`src/rtl/ro_puf_pkg.sv`:
```
// Shared types and helpers for the ring-oscillator PUF evaluator.
package ro_puf_pkg;

    typedef enum logic [2:0] {
        IDLE,
        CLEAR,
        SETTLE,
        COUNT,
        CMP
    } state_t;

    localparam int SETTLE_CYC = 2;

    // RO index of pair k relative to a base index; n is a power of two so this is a plain wrap.
    function automatic int pair_idx(input int base, input int k, input int n);
        return (base + k) % n;
    endfunction

endpackage

```
`src/rtl/ro_puf_if.sv`:
```
// Request/response bundle between the PUF evaluator and its host.
interface ro_puf_if #(
    parameter int SEL_W     = 5,
    parameter int CW        = 16,
    parameter int RESP_BITS = 8
);
    logic                   start;
    logic [2*SEL_W-1:0]     challenge;
    logic                   busy;
    logic                   valid;
    logic [RESP_BITS-1:0]   response;
    logic                   tie;
    logic                   sat;
    logic [CW-1:0]          cnt_a_dbg;
    logic [CW-1:0]          cnt_b_dbg;

    modport master (
        output start, challenge,
        input  busy, valid, response, tie, sat, cnt_a_dbg, cnt_b_dbg
    );

    modport slave (
        input  start, challenge,
        output busy, valid, response, tie, sat, cnt_a_dbg, cnt_b_dbg
    );
endinterface

```
`src/rtl/ro_edge_counter.sv`:
```
// Synchronises one RO, detects its rising edges and counts them into a saturating counter.
module ro_edge_counter #(
    parameter int CW = 16
) (
    input  logic          clk,
    input  logic          rst_n,
    input  logic          ro,
    input  logic          clr,
    input  logic          en,
    output logic [CW-1:0] cnt,
    output logic          sat
);
    logic sync1;
    logic sync2;
    logic sync2_d;
    logic rise;

    assign rise = sync2 & ~sync2_d;
    assign sat  = &cnt;

    // clr wins over a coincident edge so a fresh window never starts at 1.
    always_ff @(posedge clk or posedge rst_n) begin
        if (rst_n) begin
            sync1   <= 1'b0;
            sync2   <= 1'b0;
            sync2_d <= 1'b0;
            cnt     <= '0;
        end else begin
            sync1   <= ro;
            sync2   <= sync1;
            sync2_d <= sync2;
            if (clr)
                cnt <= '0;
            else if (en && rise && !sat)
                cnt <= cnt + 1'b1;
        end
    end
endmodule

```
`src/rtl/ro_puf_eval.sv`:
```
// Ring-oscillator PUF evaluator: races RESP_BITS RO pairs and assembles a response.
// Define RO_PUF_MAJORITY_EN to decide each bit by a 3-round majority vote.
module ro_puf_eval
    import ro_puf_pkg::*;
#(
    parameter int N_RO      = 32,
    parameter int SEL_W     = 5,
    parameter int CW        = 16,
    parameter int WIN_CYC   = 1024,
    parameter int RESP_BITS = 8
) (
    input  logic            clk,
    input  logic            rst_n,
    input  logic            ena,
    input  logic [N_RO-1:0] ro_i,
    ro_puf_if.slave         bus
);
    localparam int WW = $clog2(WIN_CYC + 1);
    localparam int KW = (RESP_BITS > 1) ? $clog2(RESP_BITS) : 1;

    state_t                 state;
    logic [WW-1:0]          win_cnt;
    logic [KW-1:0]          k;
    logic [SEL_W-1:0]       idx_a;
    logic [SEL_W-1:0]       idx_b;
    logic [SEL_W-1:0]       sel_a;
    logic [SEL_W-1:0]       sel_b;
    logic [CW-1:0]          cnt_a;
    logic [CW-1:0]          cnt_b;
    logic                   sat_a;
    logic                   sat_b;
    logic                   a_wins;
    logic                   pair_done;
    logic                   bit_val;

    logic                   busy_q;
    logic                   valid_q;
    logic [RESP_BITS-1:0]   resp_q;
    logic                   tie_q;
    logic                   sat_q;
    logic [CW-1:0]          dbg_a_q;
    logic [CW-1:0]          dbg_b_q;

    assign sel_a  = SEL_W'(pair_idx(int'(idx_a), int'(k), N_RO));
    assign sel_b  = SEL_W'(pair_idx(int'(idx_b), int'(k), N_RO));
    assign a_wins = (cnt_a > cnt_b);

`ifdef RO_PUF_MAJORITY_EN
    logic [1:0] round;
    logic [1:0] votes;

    // A tie votes 0; the final round adds its own vote before thresholding.
    assign pair_done = (round == 2'd2);
    assign bit_val   = ((votes + {1'b0, a_wins}) >= 2'd2);
`else
    assign pair_done = 1'b1;
    assign bit_val   = a_wins;
`endif

    ro_edge_counter #(.CW(CW)) u_cnt_a (
        .clk   (clk),
        .rst_n (rst_n),
        .ro    (ro_i[sel_a]),
        .clr   (state == CLEAR),
        .en    (state == COUNT),
        .cnt   (cnt_a),
        .sat   (sat_a)
    );

    ro_edge_counter #(.CW(CW)) u_cnt_b (
        .clk   (clk),
        .rst_n (rst_n),
        .ro    (ro_i[sel_b]),
        .clr   (state == CLEAR),
        .en    (state == COUNT),
        .cnt   (cnt_b),
        .sat   (sat_b)
    );

    always_ff @(posedge clk or posedge rst_n) begin
        if (rst_n) begin
            state   <= IDLE;
            win_cnt <= '0;
            k       <= '0;
            idx_a   <= '0;
            idx_b   <= '0;
            busy_q  <= 1'b0;
            valid_q <= 1'b0;
            resp_q  <= '0;
            tie_q   <= 1'b0;
            sat_q   <= 1'b0;
            dbg_a_q <= '0;
            dbg_b_q <= '0;
`ifdef RO_PUF_MAJORITY_EN
            round   <= '0;
            votes   <= '0;
`endif
        end else if (state != IDLE && !ena) begin
            state  <= IDLE;
            busy_q <= 1'b0;
        end else begin
            case (state)
                IDLE: begin
                    if (bus.start && ena) begin
                        valid_q <= 1'b0;
                        tie_q   <= 1'b0;
                        sat_q   <= 1'b0;
                        resp_q  <= '0;
                        busy_q  <= 1'b1;
                        idx_a   <= bus.challenge[SEL_W-1:0];
                        idx_b   <= bus.challenge[2*SEL_W-1:SEL_W];
                        k       <= '0;
`ifdef RO_PUF_MAJORITY_EN
                        round   <= '0;
                        votes   <= '0;
`endif
                        state   <= CLEAR;
                    end
                end
                CLEAR: begin
                    win_cnt <= WW'(SETTLE_CYC - 1);
                    state   <= SETTLE;
                end
                SETTLE: begin
                    if (win_cnt == '0) begin
                        win_cnt <= WW'(WIN_CYC - 1);
                        state   <= COUNT;
                    end else begin
                        win_cnt <= win_cnt - 1'b1;
                    end
                end
                COUNT: begin
                    if (win_cnt == '0)
                        state <= CMP;
                    else
                        win_cnt <= win_cnt - 1'b1;
                end
                CMP: begin
                    dbg_a_q <= cnt_a;
                    dbg_b_q <= cnt_b;
                    if (cnt_a == cnt_b)
                        tie_q <= 1'b1;
                    if (sat_a || sat_b)
                        sat_q <= 1'b1;
                    if (!pair_done) begin
`ifdef RO_PUF_MAJORITY_EN
                        round <= round + 1'b1;
                        votes <= votes + {1'b0, a_wins};
`endif
                        state <= CLEAR;
                    end else begin
                        for (int i = 0; i < RESP_BITS; i++)
                            if (int'(k) == i)
                                resp_q[i] <= bit_val;
`ifdef RO_PUF_MAJORITY_EN
                        round <= '0;
                        votes <= '0;
`endif
                        if (int'(k) == RESP_BITS - 1) begin
                            valid_q <= 1'b1;
                            busy_q  <= 1'b0;
                            state   <= IDLE;
                        end else begin
                            k     <= k + 1'b1;
                            state <= CLEAR;
                        end
                    end
                end
                default: state <= IDLE;
            endcase
        end
    end

    assign bus.busy      = busy_q;
    assign bus.valid     = valid_q;
    assign bus.response  = resp_q;
    assign bus.tie       = tie_q;
    assign bus.sat       = sat_q;
    assign bus.cnt_a_dbg = dbg_a_q;
    assign bus.cnt_b_dbg = dbg_b_q;
endmodule

```
`src/flat_wrapper.sv`:
```
// flat-port wrapper written by rule: the top's interface ports become plain ports
module ro_puf_eval_flat import ro_puf_pkg::*;
#(
    parameter int N_RO      = 32,
    parameter int SEL_W     = 5,
    parameter int CW        = 16,
    parameter int WIN_CYC   = 1024,
    parameter int RESP_BITS = 8
)
  (clk, rst_n, ena, ro_i, bus_start, bus_challenge, bus_busy, bus_valid, bus_response, bus_tie, bus_sat, bus_cnt_a_dbg, bus_cnt_b_dbg);
  ro_puf_if #(.SEL_W(SEL_W), .CW(CW), .RESP_BITS(RESP_BITS)) bus_i ();
  input  logic clk;
  input  logic rst_n;
  input  logic ena;
  input  logic [N_RO-1:0] ro_i;
  input wire logic [$bits(bus_i.start)-1:0] bus_start;
  input wire logic [$bits(bus_i.challenge)-1:0] bus_challenge;
  output wire logic [$bits(bus_i.busy)-1:0] bus_busy;
  output wire logic [$bits(bus_i.valid)-1:0] bus_valid;
  output wire logic [$bits(bus_i.response)-1:0] bus_response;
  output wire logic [$bits(bus_i.tie)-1:0] bus_tie;
  output wire logic [$bits(bus_i.sat)-1:0] bus_sat;
  output wire logic [$bits(bus_i.cnt_a_dbg)-1:0] bus_cnt_a_dbg;
  output wire logic [$bits(bus_i.cnt_b_dbg)-1:0] bus_cnt_b_dbg;
  assign bus_i.start = bus_start;
  assign bus_i.challenge = bus_challenge;
  assign bus_busy = bus_i.busy;
  assign bus_valid = bus_i.valid;
  assign bus_response = bus_i.response;
  assign bus_tie = bus_i.tie;
  assign bus_sat = bus_i.sat;
  assign bus_cnt_a_dbg = bus_i.cnt_a_dbg;
  assign bus_cnt_b_dbg = bus_i.cnt_b_dbg;
  ro_puf_eval #(.N_RO(N_RO), .SEL_W(SEL_W), .CW(CW), .WIN_CYC(WIN_CYC), .RESP_BITS(RESP_BITS)) u_core (.clk(clk), .rst_n(rst_n), .ena(ena), .ro_i(ro_i), .bus(bus_i));
endmodule
```
`config.mk`:
```
export PLATFORM = asap7
export DESIGN_NAME = ro_puf_eval_flat
export DESIGN_NICKNAME = d
export VERILOG_FILES = /design/src/rtl/ro_puf_pkg.sv /design/src/rtl/ro_puf_if.sv /design/src/rtl/ro_edge_counter.sv /design/src/rtl/ro_puf_eval.sv /design/src/flat_wrapper.sv
export SDC_FILE = /design/constraint.sdc
export NUM_CORES = 1
export LEC_CHECK = 0
export BUFFER_PORTS_ARGS = -buffer_cell BUFx2_ASAP7_75t_R
export CAP_MARGIN = 20
export CELL_PAD_IN_SITES_DETAIL_PLACEMENT = 0
export CELL_PAD_IN_SITES_GLOBAL_PLACEMENT = 1
export CORE_MARGIN = 1
export CORE_UTILIZATION = 47
export CORNER = TC
export DETAILED_ROUTE_END_ITERATION = 8
export PLACE_DENSITY = 0.89
export SYNTH_ARGS = -nofsm -noshare
export SYNTH_HDL_FRONTEND = slang
export SYNTH_SLANG_ARGS = --single-unit
```
`constraint.sdc`:
```
# times in ps, capacitances in fF
create_clock -name clk -period 500 [get_ports clk]
set_input_delay 100 -clock clk [delete_from_list [all_inputs] [get_ports clk]]
set_output_delay 100 -clock clk [all_outputs]
set_load 0.5 [all_outputs]
```
`asap7_excerpts/config.mk`:
```
# Some lines of asap7/config.mk
# The design's config.mk overrides what is set with ?=.
export DONT_USE_CELLS          = *x1p*_ASAP7* *xp*_ASAP7*
export DONT_USE_CELLS          += SDF* ICG*
export PLACE_DENSITY ?= 0.60
export MIN_ROUTING_LAYER       ?= M2
export MIN_CLK_ROUTING_LAYER   ?= M4
export MAX_ROUTING_LAYER       ?= M7
```
`asap7_excerpts/tech.lef`:
```
# Some lines of asap7/lef/asap7_tech_1x_201209.lef
LAYER M1
  TYPE ROUTING ;
  DIRECTION VERTICAL ;
  PITCH 0.036 ;
  WIDTH 0.018 ;
END M1
LAYER M2
  TYPE ROUTING ;
  DIRECTION HORIZONTAL ;
  WIDTH 0.018 ;
  PITCH 0.045 0.036 ;
END M2
LAYER M3
  TYPE ROUTING ;
  DIRECTION VERTICAL ;
  PITCH 0.036 ;
  WIDTH 0.018 ;
END M3
LAYER M4
  TYPE ROUTING ;
  DIRECTION HORIZONTAL ;
  PITCH 0.048 ;
  WIDTH 0.024 ;
END M4
LAYER M5
  TYPE ROUTING ;
  DIRECTION VERTICAL ;
  PITCH 0.048 ;
  WIDTH 0.024 ;
END M5
LAYER M6
  TYPE ROUTING ;
  DIRECTION HORIZONTAL ;
  PITCH 0.064 ;
  WIDTH 0.032 ;
END M6
LAYER M7
  TYPE ROUTING ;
  DIRECTION VERTICAL ;
  PITCH 0.064 ;
  WIDTH 0.032 ;
  TYPE ROUTING ;
  DIRECTION VERTICAL ;
END M7
# Some lines of asap7/lef/asap7sc7p5t_28_R_1x_220121a.lef
SITE asap7sc7p5t
  CLASS CORE ;
  SIZE 0.054 BY 0.270 ;
END asap7sc7p5t
```
`asap7_excerpts/setRC.tcl`:
```
# Some lines of asap7/setRC.tcl
# Resistance in kohm and capacitance in fF, per um of wire. Final timing uses extracted values instead.
set_layer_rc -layer M2 -resistance 4.62311E-02 -capacitance 1.84542E-01
set_layer_rc -layer M3 -resistance 3.63251E-02 -capacitance 1.53955E-01
set_layer_rc -layer M4 -resistance 2.03083E-02 -capacitance 1.89434E-01
set_layer_rc -layer M5 -resistance 1.93005E-02 -capacitance 1.71593E-01
set_layer_rc -layer M6 -resistance 1.18619E-02 -capacitance 1.76146E-01
set_layer_rc -layer M7 -resistance 1.25311E-02 -capacitance 1.47030E-01
set_wire_rc -signal -resistance 3.23151E-02 -capacitance 1.73323E-01
set_wire_rc -clock -resistance 5.13971E-02 -capacitance 1.44549E-01
```
`asap7_excerpts/cells.lib`:
```
/* Parts of the Liberty data used for synthesis and timing (excerpt, values as in the source). It
   holds, for a selection of cell families, the type with the most total area after synthesis of the
   first run. It also covers part of the worst setup path after layout of the first run. Delay
   tables are given for some arcs of that path. Where several tables fit an arc's edges, the slowest
   sets its delay; tables that set no delay on this path are left out. Units and nominal conditions,
   the same in each file, are given once. Everything else is left out. */
/* asap7/lib/NLDM/asap7sc7p5t_AO_RVT_TT_nldm_211120.lib.gz */
library (asap7sc7p5t_AO_RVT_TT_nldm_211120) {
  delay_model : table_lookup;
  capacitive_load_unit (1,ff);
  leakage_power_unit : "1pW";
  time_unit : "1ps";
  voltage_unit : "1V";
  input_threshold_pct_fall : 50;
  input_threshold_pct_rise : 50;
  nom_temperature : 25;
  nom_voltage : 0.7;
  output_threshold_pct_fall : 50;
  output_threshold_pct_rise : 50;
  slew_lower_threshold_pct_fall : 10;
  slew_lower_threshold_pct_rise : 10;
  slew_upper_threshold_pct_fall : 90;
  slew_upper_threshold_pct_rise : 90;
  operating_conditions (PVT_0P7V_25C) {
    process : 1;
    temperature : 25;
    voltage : 0.7;
  }
  lu_table_template (delay_template_7x7_x1) {
    variable_1 : input_net_transition;
    variable_2 : total_output_net_capacitance;
  }
  cell (AO221x1_ASAP7_75t_R) {
    area : 0.1458;
    pin (Y) {
      direction : output;
      function : "(A1 * A2) + (B1 * B2) + (C)";
      timing () {
        related_pin : "C";
        timing_sense : positive_unate;
        timing_type : combinational;
        when : "(A1 * !A2 * !B1 * !B2)";
        cell_rise (delay_template_7x7_x1) {
          index_1 ("5, 10, 20, 40, 80, 160, 320");
          index_2 ("0.72, 1.44, 2.88, 5.76, 11.52, 23.04, 46.08");
          values ( \
            "17.7606, 21.0098, 26.9605, 38.4528, 61.2283, 106.649, 197.398", \
            "19.5392, 22.7839, 28.7486, 40.2784, 63.0087, 108.433, 199.176", \
            "22.9005, 26.1287, 32.0901, 43.6086, 66.3974, 111.837, 202.594", \
            "28.5142, 31.8007, 37.8167, 49.3475, 72.1611, 117.6, 208.366", \
            "36.2168, 39.6353, 45.7017, 57.277, 80.1444, 125.644, 216.389", \
            "46.5905, 50.2392, 56.4637, 68.0518, 90.8561, 136.501, 227.264", \
            "60.1638, 64.3535, 70.9533, 82.5993, 105.532, 150.936, 242.145" \
          );
        }
      }
    }
    pin (A1) {
      direction : input;
      capacitance : 0.47191;
    }
    pin (A2) {
      direction : input;
      capacitance : 0.437606;
    }
    pin (B1) {
      direction : input;
      capacitance : 0.517836;
    }
    pin (B2) {
      direction : input;
      capacitance : 0.484954;
    }
    pin (C) {
      direction : input;
      capacitance : 0.481658;
    }
  }
}
/* asap7/lib/NLDM/asap7sc7p5t_OA_RVT_TT_nldm_211120.lib.gz */
library (asap7sc7p5t_OA_RVT_TT_nldm_211120) {
  lu_table_template (delay_template_7x7_x1) {
    variable_1 : input_net_transition;
    variable_2 : total_output_net_capacitance;
  }
  cell (OA21x2_ASAP7_75t_R) {
    area : 0.10206;
    leakage_power () {
      value : 177.822;
    }
    pin (Y) {
      direction : output;
      function : "(A1 * B) + (A2 * B)";
      timing () {
        related_pin : "B";
        timing_sense : positive_unate;
        timing_type : combinational;
        when : "(A1 * !A2)";
        cell_rise (delay_template_7x7_x1) {
          index_1 ("5, 10, 20, 40, 80, 160, 320");
          index_2 ("1.44, 2.88, 5.76, 11.52, 23.04, 46.08, 92.16");
          values ( \
            "21.7928, 25.4705, 31.8497, 43.6419, 66.6094, 112.272, 203.448", \
            "22.9436, 26.6196, 33.0126, 44.8115, 67.7867, 113.45, 204.626", \
            "25.2324, 28.9025, 35.2839, 47.0827, 70.0692, 115.737, 206.917", \
            "29.2952, 33.0099, 39.4472, 51.2875, 74.2873, 119.955, 211.137", \
            "35.3927, 39.2085, 45.718, 57.6294, 80.7269, 126.425, 217.599", \
            "43.9124, 47.909, 54.5765, 66.5786, 89.7647, 135.739, 226.766", \
            "55.1543, 59.5648, 66.5564, 78.8002, 101.9, 147.681, 239.123" \
          );
        }
      }
    }
    pin (A1) {
      direction : input;
      capacitance : 0.554684;
    }
    pin (A2) {
      direction : input;
      capacitance : 0.584891;
    }
    pin (B) {
      direction : input;
      capacitance : 0.572654;
    }
  }
}
/* asap7/lib/NLDM/asap7sc7p5t_SEQ_RVT_TT_nldm_220123.lib */
library (asap7sc7p5t_SEQ_RVT_TT_nldm_220123) {
  cell (DFFASRHQNx1_ASAP7_75t_R) {
    area : 0.37908;
    leakage_power () {
      value : 288.555;
    }
    pin (QN) {
      direction : output;
      function : "IQN";
    }
    pin (CLK) {
      direction : input;
      capacitance : 0.462899;
    }
    pin (D) {
      direction : input;
      capacitance : 0.561679;
    }
    pin (RESETN) {
      direction : input;
      capacitance : 0.73979;
    }
    pin (SETN) {
      direction : input;
      capacitance : 1.07945;
    }
    ff (IQN,IQNN) {
      clear : "!SETN";
      clocked_on : "CLK";
      next_state : "!D";
      preset : "!RESETN";
    }
  }
}
/* asap7/lib/NLDM/asap7sc7p5t_SIMPLE_RVT_TT_nldm_211120.lib.gz */
library (asap7sc7p5t_SIMPLE_RVT_TT_nldm_211120) {
  lu_table_template (delay_template_7x7_x1) {
    variable_1 : input_net_transition;
    variable_2 : total_output_net_capacitance;
  }
  cell (FAx1_ASAP7_75t_R) {
    area : 0.20412;
    pin (CON) {
      direction : output;
      function : "(!A * !B) + (!A * !CI) + (!B * !CI)";
    }
    pin (SN) {
      direction : output;
      function : "(A * B * !CI) + (A * !B * CI) + (!A * B * CI) + (!A * !B * !CI)";
      timing () {
        related_pin : "B";
        timing_sense : positive_unate;
        timing_type : combinational;
        when : "(A * !CI)";
        cell_fall (delay_template_7x7_x1) {
          index_1 ("5, 10, 20, 40, 80, 160, 320");
          index_2 ("0.72, 1.44, 2.88, 5.76, 11.52, 23.04, 46.08");
          values ( \
            "37.2566, 50.8786, 77.7582, 131.178, 238.094, 451.592, 877.67", \
            "38.7361, 52.4057, 79.4036, 132.903, 239.666, 453.1, 879.466", \
            "41.326, 55.0773, 82.1265, 135.714, 242.549, 455.822, 882.413", \
            "46.276, 60.2101, 87.3332, 141.041, 247.99, 461.364, 887.869", \
            "53.9832, 69.2413, 97.5628, 151.505, 258.702, 472.254, 899.01", \
            "64.7622, 82.2734, 113.937, 171.568, 279.819, 493.29, 920.121", \
            "80.0998, 101.049, 137.737, 203.077, 318.398, 535.924, 962.173" \
          );
        }
      }
    }
    pin (A) {
      direction : input;
      capacitance : 1.82696;
    }
    pin (B) {
      direction : input;
      capacitance : 1.99671;
    }
    pin (CI) {
      direction : input;
      capacitance : 1.49446;
    }
  }
  cell (NAND2x1_ASAP7_75t_R) {
    area : 0.08748;
    leakage_power () {
      value : 91.2355;
    }
    pin (Y) {
      direction : output;
      function : "(!A) + (!B)";
    }
    pin (A) {
      direction : input;
      capacitance : 0.990183;
    }
    pin (B) {
      direction : input;
      capacitance : 0.990331;
    }
  }
}
```
# After elaboration in Yosys (flattened, before gate mapping)
# Cells that the tools add are included.
op_classes:
  add_sub_neg: 6
  magnitude_cmp: 3
  eq_ne: 29
  mux: 41
  bitwise: 5
  n_reduce_logical: 37
ops:
  columns: ["cell", "count"]
  rows:
  - ["two-way mux 16 bit", 4]
  - ["AND reduction 4 bit", 11]
  - ["one-hot mux 11 bit (3 select lines)", 1]
  - ["adder 16 x 1 -> 16 bit, second input constant", 2]
  - ["AND reduction 16 bit", 2]
  - ["two-way mux 11 bit", 2]
  - ["inequality test 2 x 1 -> 1 bit, second input constant", 11]
  - ["two-way mux 1 bit", 18]
  - ["two-way mux 3 bit", 6]
  - ["equality test 16 bit", 1]
  - ["> comparator 16 bit", 1]
  - ["one-hot mux 8 bit (2 select lines)", 1]
  - ["equality test 3 bit, second input constant", 5]
  - ["one-hot mux 3 bit (5 select lines)", 1]
  - ["equality test 3 x 2 -> 1 bit, second input constant", 4]
  - ["less-than comparator 5 x 6 -> 1 bit, second input constant", 2]
  - ["inequality test 3 x 1 -> 1 bit, second input constant", 4]
  - ["AND reduction 3 bit", 4]
  - ["zero test 11 bit", 1]
  - ["subtractor 11 x 1 -> 11 bit, second input constant", 1]
  - ["adder 5 x 3 -> 5 bit", 2]
  - ["binary-select mux 1 bit (select 5 bit)", 2]
  - ["nonzero test 3 bit", 3]
  - ["two-way mux 8 bit", 1]
  - ["other kinds (13)", 31]
totals:
  regBits: 109
  in_bits: 46
  output_inout_bits: 44
  elab_cells: 148

# Longest topological paths before layout
# Gate-level depths: netlist of the first run.
depth:
  ltp_word: 6
  depth_mapped: 11
  ltp_nobuf: 9

# By module
# A second synthesis of the first run with hierarchy kept.
hier_totals:
  cells_unflattened: 795
  area_unflattened_um2: 105.501
by_module_without_submodules:
  columns: ["module", "n_inst", "cells_each", "area_per_inst_um2", "seq_area_each_um2"]
  rows:
  - ["ro_puf_eval", 1, 559, 72.025, 26.915]
  - ["ro_edge_counter", 2, 118, 16.738, 7.203]

# Least setup slack after synthesis of the first run
# Ideal clock, no wire load.
synth_path:
  path_kind: "register -> register"
  from: "register u_core.k[0]"
  to: "register u_core.u_cnt_b.sync1"
  setup_time_ps: 18.8
  t_arrival_ps: 424.2
  required_ps: 481.2
  slack_ps: 57.0
  path_stages_with_launch: 12
  n_path_buf: 2
  synth_period_minus_slack_ps: 443.0
  cell_sequence: "DFFASRHQNx1 > BUFx2 > BUFx2 > OR2x2 > FAx1 > FAx1 > INVx1 > NAND2x1 > OR3x1 > AND5x1 > AO21x1 > OA21x2"
synth_via:
  elab_chain_len: 3
synth_lines:
  columns: ["element", "line", "source"]
  rows:
  - ["start: declaration", "ro_puf_eval.sv:23", "logic [KW-1:0] k;"]
  - ["start signal: assignment", "ro_puf_eval.sv:164", "k <= k + 1'b1;"]
  - ["adder 5 x 3 -> 5 bit", "ro_puf_pkg.sv:16", "return (base + k) % n;"]
  - ["binary-select mux 1 bit (select 5 bit)", "ro_puf_eval.sv:73", ".ro (ro_i[sel_b]),"]
  - ["two-way mux 1 bit (implied by the code)", "ro_puf_eval.sv:73", null]
  - ["via u_core.u_cnt_b.ro", "ro_edge_counter.sv:7", "input logic ro,"]
  - ["end signal: assignment", "ro_edge_counter.sv:29", "sync1 <= ro;"]
  - ["end: declaration", "ro_edge_counter.sv:13", "logic sync1;"]
# The timed path passes the listed nets, and every way through them passes these cells. The select of a mux whose other input is x is not followed.
# A chain may end at the register's enable or synchronous reset.

# Final worst setup path of the first run
# Ends and elaborated chain as after synthesis.

# Cells and area after synthesis of the first run, for the excerpt's cell types
synth_cell_usage:
  columns: ["cell", "count", "area_um2"]
  rows:
  - ["DFFASRHQNx1", 109, 41.320]
  - ["OA21x2", 65, 6.634]
  - ["NAND2x1", 56, 4.899]
  - ["FAx1", 4, 0.816]
  - ["AO221x1", 5, 0.729]
  - ["other types (36)", 492, 44.600]
  - ["total", 731, 98.998]

# Worst setup path after layout of the first run, arc by arc
# Extracted parasitics: loads include the wires, and delays are computed at the effective capacitance, not at the whole load.
layout_path_start:
  path_kind: "register -> register"
  launch_clk_at_ps: 69.0
layout_arcs:
  columns: ["cell", "arc", "edges", "input_wire_delay_ps", "input_slew_ps", "fanout", "output_load_fF", "cell_delay_ps"]
  rows:
  - ["DFFASRHQNx1", "CLK -> QN", "rise -> fall", 0.0, 33.9, 3, 1.95, 70.3]
  - ["OR2x2", "A -> Y", "fall -> fall", 0.1, 32.0, 1, 2.35, 32.1]
  - ["FAx1", "B -> SN", "fall -> fall", 0.3, 14.9, 12, 8.89, 181.6]
  - ["INVx1", "A -> Y", "fall -> rise", 1.9, 177.5, 6, 4.11, 64.7]
  - ["AO211x2", "A2 -> Y", "rise -> rise", 0.2, 79.7, 1, 0.47, 39.1]
  - ["OA211x2", "B -> Y", "rise -> rise", 0.1, 10.3, 1, 0.59, 25.8]
  - ["AO221x1", "C -> Y", "rise -> rise", 0.0, 11.6, 1, 0.65, 19.7]
  - ["AO21x1", "A1 -> Y", "rise -> rise", 0.0, 15.0, 1, 0.72, 19.0]
  - ["OA21x2", "B -> Y", "rise -> rise", 0.1, 10.9, 1, 0.66, 21.1]
layout_capture:
  t_arrival_ps: 545.1
  required_ps: 552.2
  slack_ps: 7.0

==> results of run 1 <==
==> placed cells by master (no fill, tap or decap), drive strengths merged, types with 5 or more instances in the layout <==
| master | instances |
|---|---|
| OR2 | 33 |
| AND3 | 50 |
| XNOR2 | 20 |
| AND5 | 5 |
| AO221 | 5 |
| INV | 97 |
| OA211 | 9 |
| AO32 | 13 |
| AND4 | 5 |
| TIEHI | 109 |
| DFFASRHQN | 109 |
| AOI21 | 12 |
| OR3 | 28 |
| OA21 | 65 |
| BUF | 107 |
| NAND2 | 56 |
| AND2 | 56 |
| NOR2 | 16 |
| OR4 | 21 |
| AO21 | 34 |
| OAI21 | 25 |
| XOR2 | 5 |
==> registers in the layout (all words and copies together) (netlist names) <==
| name | cells |
|---|---|
| u_core.bus.valid | 1 |
| u_core.u_cnt_a.cnt | 16 |
| u_core.u_cnt_a.sync2 | 1 |
| u_core.bus.cnt_a_dbg | 16 |
| u_core.idx_b | 5 |
| u_core.u_cnt_b.cnt | 16 |
| u_core.bus.cnt_b_dbg | 16 |
| u_core.u_cnt_b.sync2_d | 1 |
| u_core.bus.sat | 1 |
| u_core.state | 3 |
| u_core.bus.response | 8 |
| u_core.bus.tie | 1 |
| u_core.bus.busy | 1 |
| u_core.k | 3 |
| u_core.u_cnt_a.sync2_d | 1 |
| u_core.win_cnt | 11 |
| u_core.u_cnt_b.sync1 | 1 |
| u_core.u_cnt_a.sync1 | 1 |
| u_core.u_cnt_b.sync2 | 1 |
| u_core.idx_a | 5 |
==> stage by stage <==
| stage | TNS, ps | area, sq um | utilization |
|---|---|---|---|
| finish | 0 | 113 | 0.545 |
| global route | -8.22 | 113 | 0.545 |
| CTS | 0 | 113 | 0.544 |
| detailed placement | 0 | 111 | 0.534 |
| global placement | 0 | 111 | 0.534 |
| floorplan | 0 | 104 | - |
==> worst max path at each step <==
stage,slack (ps),to,cells after the start
after floorplan,57,u_core.u_cnt_b.sync1$_DFF_PP0_,11
after global placement,26,u_core.u_cnt_b.sync1$_DFF_PP0_,8
after detailed placement,9,u_core.u_cnt_b.sync1$_DFF_PP0_,8
after CTS,4,u_core.u_cnt_b.sync1$_DFF_PP0_,8
after global routing,-8,u_core.u_cnt_b.sync1$_DFF_PP0_,8
final,7,u_core.u_cnt_b.sync1$_DFF_PP0_,8
==> cells in the mapped netlist (all sizes together) (4+ instances only) <==
cell | number | area (sq um)
OA21 | 65 | 6.63
OR4 | 21 | 2.14
AO32 | 13 | 1.52
AND3 | 50 | 4.39
OA211 | 9 | 1.05
AO21 | 34 | 2.99
XNOR2 | 20 | 3.22
AND4 | 5 | 0.510
AO22 | 4 | 0.525
NAND2 | 56 | 4.90
AND2 | 56 | 5.02
OR5 | 4 | 0.467
FA | 4 | 0.816
XOR2 | 5 | 0.802
OR2 | 33 | 2.89
DFFASRHQN | 109 | 41.3
AND5 | 5 | 0.583
NOR2 | 16 | 1.40
OAI21 | 25 | 2.92
INV | 92 | 4.04
OAI22 | 4 | 0.583
AOI21 | 12 | 1.40
BUF | 42 | 3.38
AO221 | 5 | 0.729
OR3 | 28 | 2.46
==> logic make-up (layout without fill, tap and decap cells) <==
family,count (synthesis),in the layout,share of synthesized area
AO/OA/AOI/OAI,180,180,0.202
flip-flops,109,109,0.417
other,1,109,0.000442
XOR/XNOR,25,25,0.0406
buffers and inverters,134,205,0.0750
AND/OR/NAND/NOR,277,277,0.255
adder cells (fa/ha/maj),5,5,0.00957
==> power groups by stage <==
stage | clock network, W | registers (W) | logic, W
2_1_floorplan | 0 | 0.000352 | 0.000605
3_3_place_gp | 0 | 0.000370 | 0.000686
3_5_place_dp | 0 | 0.000371 | 0.000687
4_1_cts | 0.000151 | 0.000363 | 0.000689
5_1_grt | 0.000158 | 0.000368 | 0.000730
6_report | 0.000149 | 0.000363 | 0.000695
==> what timing repair did <==
item,CTS,global route
hold buffers,0,0
endpoints found under the setup margin,0,2
endpoints found under the hold margin,0,0
setup buffers,0,2
==> area by class of cell <==
cell class	instances	share of cell area
clock inverter	6	0.00853
clock buffer	10	0.00995
tie	109	0.0423
timing repair buffer	97	0.0642
sequential	109	0.366
inverter	92	0.0361
tap	106	0.0274
multi-input combinational	487	0.445
==> routing by layer <==
| layer | global-route usage | vias up | wire (um) |
|---|---|---|---|
| M7 | 0 | - | 0 |
| M6 | 0 | 0 | 0 |
| M5 | 0.0229 | 0 | 50 |
| M4 | 0.0213 | 45 | 182 |
| M3 | 0.168 | 394 | 909 |
| M2 | 0.214 | 3890 | 744 |
| M1 | - | 2703 | - |
==> worst max-delay path: stages, from the launching register on <==
cell and delay (ps):
DFFASRHQNx1 70, OR2x2 32, FAx1 182, INVx1 65, AO211x2 39, OA211x2 26
AO221x1 20, AO21x1 19, OA21x2 21
==> qor.txt, run 1 <==
Status: complete, no violations
Setup CP Type: flip-flop to flip-flop
Clk pwr share: 0.123
Clk Latency, worst-skew pair: 71 ps
P_sw: 0.000502 W
Vias in the first global route: 6280
Post-Layout Cell Count: 1016
Pin count of the biggest net entering global routing: 68
Synth Flop Type: DFFASRHQNx1
Post-Place Cells: 998
CTS tree: built
Share of layout cells above drive strength 1: 0.344
GP Congestion: 0.564
Num Clock Sinks: 109
Antenna cell count: 0
Die X: 16.5 um
Internal power: 0.000705 W
Crit start category: flip-flop
Synth Cell Area: 99.0 sq um
Final nets: 955
Die H: 16.5 um
Mapped Cells: 731
R2r endpoint: u_core.u_cnt_b.sync1$_DFF_PP0_
Clock transition at path regs: 34 ps
PortBufs: 89
Seq cells post-synth: 109
Peak supply drop: 3640 uV
Rel. slew slack: 0.153
FILL cells: 1115
Switch share: 0.416
Post-layout total power: 0.00121 W
Hold WS: 44.0 ps
Hold path endpoint: u_core.u_cnt_b.sync2_d$_DFF_PP0_
Area delta synth->final: 13.9%
H-Tree Depth: 3
Power per cell area: 10700 nW/um^2
Residual DRC: 0
Min-Delay Path Depth: 1
Reg-to-reg critical path startpoint: u_core.k[0]$_DFFE_PP0P_
Placement Setup Slack: 8.82 ps
Syn avg cell area: 0.135 sq um
Initial Util: 0.478
Data arrival, critical path: 545 ps
Max-slew violations: 0
Setup crit start: u_core.k[0]$_DFFE_PP0P_
Hpwl dp: 1420 um
Worst Setup Slack, final: 7.04 ps
Die area: 273 sq um
Static Leakage: 85.1 nW
Area occupied by registers: 41.3 sq um
Area occupied by multi-input gates: 50.2 sq um
Hold Vio Cnt, Final: 0
DR vias/cell: 6.92
First-pass GRT wire length: 3090 um
Via Count: 7032
Wirelength per Cell: 1.86 um
Worst Reg-to-Reg Cells: 8
Fmax: 2030 MHz
Site Rows: 53
Gr ovfl total: 0
Hold WC Path Type: flip-flop to flip-flop
Total Wirelength: 1890 um
Core area: 207 sq um
Fin crit share: 0.986
Hold path startpoint: u_core.u_cnt_b.sync2$_DFF_PP0_
DRT Pass-1 Iters: 4
Iter 0 DRT Violations: 196
Minimum clock period: 493 ps
Number of gates resized after CTS: 0
Ys async rst share: 1.00
Unrepaired setup endpoints after global routing: yes
Maximum fanout along the worst path: 12
Gr usage total: 0.0869
CTS root buffer: BUFx4
Num ports: 90
Comb pwr share: 0.576
Post-synthesis sequential area ratio: 0.417
Final ANT Viol Nets: 0
Synthesis Warnings: 1
R2R setup slack: 7 ps
Cts bufs inserted: 9
Clk buf depth: 2
Sequential group share of total power: 0.301
Final Skew: 7.86 ps
Synth unique cells: 41
Required time worst endpoint: 552 ps
Max Cap Viol: 0
Final setup viols: 0
Worst-Margin Slew: 271 ps
Crit path capture type: flip-flop
(Power assumes the default switching activity.)
==> run 2, diff against run 1 <==
Settings changed: BUFFER_PORTS_ARGS -buffer_cell BUFx2_ASAP7_75t_R to not set, CORE_UTILIZATION 47 to 50, DONT_BUFFER_PORTS set to 1, PLACE_DENSITY 0.89 to 0.88.
==> run 2 against run 1 <==
Power decreased by 4.4%; setup slack improved by 53 ps; largest cell class unchanged; clock-buffer cell count unchanged; routed wire length increased by 4.9%; hold slack got worse by 12 ps; highest routed layer unchanged; sequential share of layout area increased by 2.4 points; largest power group unchanged; critical path type unchanged; combinational power decreased by 6.2%; first-iteration DRC count decreased by 20%; critical path depth increased by 1; die area decreased by 5.3%; register-to-register slack improved by 53 ps; critical endpoint unchanged.
==> qor.txt, run 2 (synthesized netlist as in run 1, its figures left out) <==
Clk Latency, worst-skew pair: 69 ps (-2 ps)
R2R setup slack: 60 ps (+53 ps)
Commonest non-fill, non-tap cells in the layout: DFFASRHQNx1 (109), TIEHIx1 (109), INVx1 (90), OA21x2 (65), NAND2x1 (56)
Unrepaired setup endpoints after global routing: no
DRT Pass-1 Iters: 4 (unchanged)
Hpwl dp: 1490 um (+5.1%)
Share of layout cells above drive strength 1: 0.273 (-0.0711)
CTS tree: built
Most frequent CP cell: FAx1
Hold WC Path Type: primary input to flip-flop
First-pass GRT wire length: 3170 um (+2.5%)
Peak supply drop: 4470 uV (+23%)
CP max-delay cell: FAx1
Crit start category: flip-flop
Gr ovfl total: 0 (unchanged)
Die H: 16.1 um (-2.7%)
Final setup viols: 0 (unchanged)
Reg-to-reg critical path startpoint: u_core.idx_b[0]$_DFFE_PP0P_
H-Tree Depth: 3 (unchanged)
Residual DRC: 0 (unchanged)
Rel. slew slack: 0.415 (+0.261)
Min-Delay Path Depth: 1 (unchanged)
Total negative slack: 0 ps (unchanged)
Hold Vio Cnt, Final: 0 (unchanged)
Clock transition at path regs: 32 ps (-2 ps)
Final Skew: 6.10 ps (-1.77 ps)
Required time worst endpoint: 552 ps (about the same)
Setup CP Type: flip-flop to flip-flop
Crit path capture type: flip-flop
CP cell instances: OR2x2, FAx1, FAx1, INVx1, NAND2x1, OR3x1, AND5x1, AO21x1, OA21x2
Final ANT Viol Nets: 0 (unchanged)
FILL cells: 1022 (-8.3%)
Post-layout total power: 0.00115 W (-4.4%)
Core area: 193 sq um (-6.6%)
Fmax: 2280 MHz (+12%)
Max-slew violations: 0 (unchanged)
Cts bufs inserted: 9 (unchanged)
Clk buf depth: 2 (unchanged)
Power per cell area: 10900 nW/um^2 (+2.0%)
Hold WS: 31.7 ps (-12.3 ps)
Post-CTS Hold Fix Bufs: 0 (unchanged)
Max Cap Viol: 0 (unchanged)
Gr usage total: 0.0926 (+0.00576)
PortBufs: 0 (-100%)
Minimum clock period: 440 ps (-53.4 ps)
Antenna cell count: 0 (unchanged)
Num Clock Sinks: 109 (unchanged)
Hold path endpoint: u_core.idx_a[0]$_DFFE_PP0P_
Iter 0 DRT Violations: 157 (-20%)
Area delta synth->final: 6.85%
Die area: 258 sq um (-5.3%)
Worst path top cell family by delay: adder cells
Data arrival, critical path: 492 ps (-53 ps)
Vias in the first global route: 6420 (+2.2%)
Num ports: 90 (unchanged)
R2r endpoint: u_core.u_cnt_b.sync1$_DFF_PP0_
Final nets: 866 (-9.3%)
Maximum fanout along the worst path: 6 (-6)
Pin count of the biggest net entering global routing: 62 (-8.8%)
Worst Reg-to-Reg Cells: 9 (+1)
Fin crit share: 0.879 (-0.107)
CP peak stage delay: 110 ps (-71 ps)
Hold path startpoint: bus_challenge[0]
Die X: 16.1 um (-2.7%)
GP Congestion: 0.578 (+2.5%)
Worst Path Buf+Inv: 1 (unchanged)
Site Rows: 51 (-3.8%)
DR vias/cell: 7.37 (+6.4%)
Initial Util: 0.512 (+0.0340)
Static Leakage: 76.9 nW (-9.7%)
Via Count: 6798 (-3.3%)
CTS root buffer: BUFx4
Wirelength per Cell: 2.14 um (+16%)
Status: complete, no violations
Total Wirelength: 1980 um (+4.9%)
Worst-Margin Slew: 187 ps (-83.6 ps)
## run 2: cell count changes in the layout (fill, tap and decap cells not counted)
cell          delta
INVx5            -1
INVx8            -2
BUFx2           -89
INVx3            +3
INVx6            +1
CKINVDCx6p67     -1
## run 2: repair_timing
item / 4_1_cts / 5_1_grt
endpoints found under the setup margin: 1 / 1
setup buffers: 2 / 2
pin swaps: 1 / 1
gates resized for setup: 0 / 0
## run 2: per-layer routing
layer | track usage | routed length, um | vias up
M4 | 0.0345 | 211 | 62
M1 | - | - | 2524
M7 | 0 | 0 | -
M6 | 0 | 0 | 0
M5 | 0.0230 | 62 | 0
M3 | 0.197 | 1030 | 413
M2 | 0.197 | 672 | 3799
## run 2: metrics by stage
step | setup WS (ps) | area (sq um) | cells | util
after global placement | 17.7 | 104 | 903 | 0.537
after global routing | 43.9 | 106 | 923 | 0.547
after CTS | 16.4 | 106 | 921 | 0.546
after floorplan | 57.0 | 104 | 839 | -
after detailed placement | 1.61 | 104 | 903 | 0.537
final | 60.5 | 106 | 923 | 0.547
## run 2: how the worst max path moves through the flow
stage	cells after the start	slack (ps)	from	end
2_1_floorplan	11	57	u_core.k[0]$_DFFE_PP0P_	u_core.u_cnt_b.sync1$_DFF_PP0_
3_3_place_gp	8	18	u_core.idx_b[0]$_DFFE_PP0P_	u_core.u_cnt_b.sync1$_DFF_PP0_
3_5_place_dp	8	2	u_core.idx_b[0]$_DFFE_PP0P_	u_core.u_cnt_b.sync1$_DFF_PP0_
4_1_cts	8	16	u_core.idx_a[0]$_DFFE_PP0P_	u_core.u_cnt_a.sync1$_DFF_PP0_
5_1_grt	9	44	u_core.idx_b[0]$_DFFE_PP0P_	u_core.u_cnt_b.sync1$_DFF_PP0_
6_report	9	60	u_core.idx_b[0]$_DFFE_PP0P_	u_core.u_cnt_b.sync1$_DFF_PP0_
## run 2: final cells by class
class	instances	area, sq um	area share
clock inverter	6	0.554	0.00524
multi-input combinational	487	50.2	0.475
timing repair buffer	8	0.758	0.00717
sequential	109	41.3	0.391
tap	102	2.97	0.0281
tie	109	4.77	0.0451
clock buffer	10	1.12	0.0106
inverter	92	4.07	0.0385
## run 2: report_power, final
group / internal, W / switching, W / leakage (nW)
Combinational: 0.000315 / 0.000337 / 58.2
Sequential: 0.000306 / 0.0000591 / 16.6
Clock: 0.0000478 / 0.0000893 / 2.05
Total: 0.000669 / 0.000485 / 76.9
==> run 3, diff against run 2 <==
Settings changed: CORE_UTILIZATION 50 to 51, PLACE_DENSITY 0.88 to 0.89.
==> run 3 against run 2 <==
Clock power increased by 12%; non-clock buffer count decreased by 3; die area shrank 1.7%; clock skew is 0.69 ps lower; fmax down 9.5%; via count is 0.10% higher; critical endpoint is now u_core.u_cnt_a.sync1$_DFF_PP0_; flip-flop and latch count is the same; sequential share of layout area about the same; final cell count fell by 0.33%; core utilization rose by 0.67 points; routed wire length shrank 1.9%; power up 0.76%; largest power group unchanged.
==> qor.txt, run 3 (synthesized netlist as in run 1, its figures left out) <==
Maximum fanout along the worst path: 9 (+3)
Pin count of the biggest net entering global routing: 65 (+4.8%)
Wirelength per Cell: 2.11 um (-1.6%)
Crit path capture type: flip-flop
Vias in the first global route: 6480 (+0.93%)
PortBufs: 0 (unchanged)
Status: complete, no violations
Clock transition at path regs: 32 ps (about the same)
Initial Util: 0.518 (+0.00598)
Num Clock Sinks: 109 (unchanged)
Peak supply drop: 4180 uV (-6.5%)
Total negative slack: 0 ps (unchanged)
Unrepaired setup endpoints after global routing: no
Placement Setup Slack: 20.0 ps (+18.4 ps)
Die area: 254 sq um (-1.7%)
Required time worst endpoint: 555 ps (+3 ps)
Area delta synth->final: 6.91% (about the same)
Worst Reg-to-Reg Cells: 8 (-1)
Clk Latency, worst-skew pair: 69 ps (about the same)
H-Tree Depth: 3 (unchanged)
Minimum clock period: 486 ps (+46.3 ps)
Gr usage total: 0.0962 (+0.00356)
Max Cap Viol: 0 (unchanged)
DRT Pass-1 Iters: 4 (unchanged)
Residual DRC: 0 (unchanged)
Power per cell area: 11000 nW/um^2 (+0.71%)
Share of layout cells above drive strength 1: 0.270 (-0.00267)
GP Congestion: 0.564 (-2.4%)
FILL cells: 997 (-2.4%)
Antenna cell count: 0 (unchanged)
Final nets: 863 (-0.35%)
Fin crit share: 0.972 (+0.0926)
Final ANT Viol Nets: 0 (unchanged)
Via Count: 6805 (+0.10%)
Number of gates resized after CTS: 0 (unchanged)
Core area: 191 sq um (-1.2%)
Total Wirelength: 1940 um (-1.9%)
Final Skew: 5.40 ps (-0.692 ps)
Max-slew violations: 0 (unchanged)
Gr ovfl total: 0 (unchanged)
First-pass GRT wire length: 3160 um (-0.25%)
Crit start category: flip-flop
Cts bufs inserted: 9 (unchanged)
Data arrival, critical path: 541 ps (+49 ps)
Rel. slew slack: 0.266 (-0.149)
Postcts setup bufs: 0 (-2)
CTS tree: built
Hold WC Path Type: primary input to flip-flop
Final setup viols: 0 (unchanged)
Die H: 15.9 um (-0.86%)
Site Rows: 51 (unchanged)
DR vias/cell: 7.40 (+0.43%)
Num ports: 90 (unchanged)
Min-Delay Path Depth: 1 (unchanged)
Fmax: 2060 MHz (-9.5%)
Die X: 15.9 um (-0.86%)
Worst Setup Slack, final: 14.2 ps (-46.3 ps)
Clk buf depth: 2 (unchanged)
Static Leakage: 77.1 nW (+0.31%)
Commonest non-fill, non-tap cells in the layout: DFFASRHQNx1 (109), TIEHIx1 (109), INVx1 (90), OA21x2 (65), NAND2x1 (56)
Hold Vio Cnt, Final: 0 (unchanged)
Worst-Margin Slew: 235 ps (+47.6 ps)
CTS root buffer: BUFx4
Setup CP Type: flip-flop to flip-flop
Post-CTS Hold Fix Bufs: 0 (unchanged)
Hpwl dp: 1450 um (-2.8%)
Iter 0 DRT Violations: 167 (+6.4%)
[run 3: cell count changes in the layout (fill, tap and decap cells not counted), sizes merged]
cell / before / now
INV: 98 / 95
[run 3: worst paths after layout]
kind	start	to	slack, ps
worst max-delay path	u_core.k[0]$_DFFE_PP0P_	u_core.u_cnt_a.sync1$_DFF_PP0_	14
worst min-delay path	bus_challenge[3]	u_core.idx_a[3]$_DFFE_PP0P_	32
worst max register to register	u_core.k[0]$_DFFE_PP0P_	u_core.u_cnt_a.sync1$_DFF_PP0_	14
worst min register to register	u_core.u_cnt_a.sync2$_DFF_PP0_	u_core.u_cnt_a.sync2_d$_DFF_PP0_	46
max in group asynchronous	rst_n	u_core.u_cnt_a.cnt[9]$_DFFE_PP0P_	312
min in group asynchronous	rst_n	u_core.bus.cnt_b_dbg[7]$_DFFE_PP0P_	45
[run 3: routing by layer]
metal / GRT usage / share of wire / routed length, um
M7: 0 / 0 / 0
M6: 0 / 0 / 0
M5: 0.0210 / 0.032 / 62
M4: 0.0358 / 0.11 / 210
M3: 0.206 / 0.52 / 1020
M2: 0.206 / 0.33 / 648
[run 3: worst max-delay path, cell delays in order (launching register included)]
cell and delay [ps]:
DFFASRHQNx1 85, OR2x2 35, FAx1 27, FAx1 178, NAND2x1 48, OA33x2 36, AND4x1 34, AOI21x1 13
AOI21x1 13
[run 3: area by class of cell]
cell class / instances / area [sq um] / share of cell area
repair buffers: 5 / 0.496 / 0.00468
tie cells: 109 / 4.77 / 0.0450
clock inverters: 3 / 0.262 / 0.00248
inverters: 92 / 4.07 / 0.0384
well taps: 102 / 2.97 / 0.0281
clock buffers: 13 / 1.74 / 0.0164
flip-flops and latches: 109 / 41.3 / 0.390
multi-input cells: 487 / 50.2 / 0.474
[run 3: report_power, final]
| part | switching (W) | total [W] | leakage [nW] | internal (W) |
|---|---|---|---|---|
| logic | 0.000335 | 0.000643 | 57.9 | 0.000308 |
| registers | 0.0000599 | 0.000366 | 16.6 | 0.000306 |
| clock network | 0.0000849 | 0.000154 | 2.61 | 0.0000689 |
| total | 0.000480 | 0.00116 | 77.1 | 0.000683 |
[run 3: metrics by stage]
step | power [W] | instance area, sq um | instances | util | hold slack, ps
floorplan | 0.000957 | 104 | 839 | - | 46.6
global placement | 0.00100 | 104 | 904 | 0.543 | 50.8
detailed placement | 0.00101 | 104 | 904 | 0.543 | 49.4
CTS | 0.00117 | 106 | 920 | 0.554 | 30.9
global route | 0.00121 | 106 | 920 | 0.554 | 27.2
finish | 0.00116 | 106 | 920 | 0.554 | 31.7
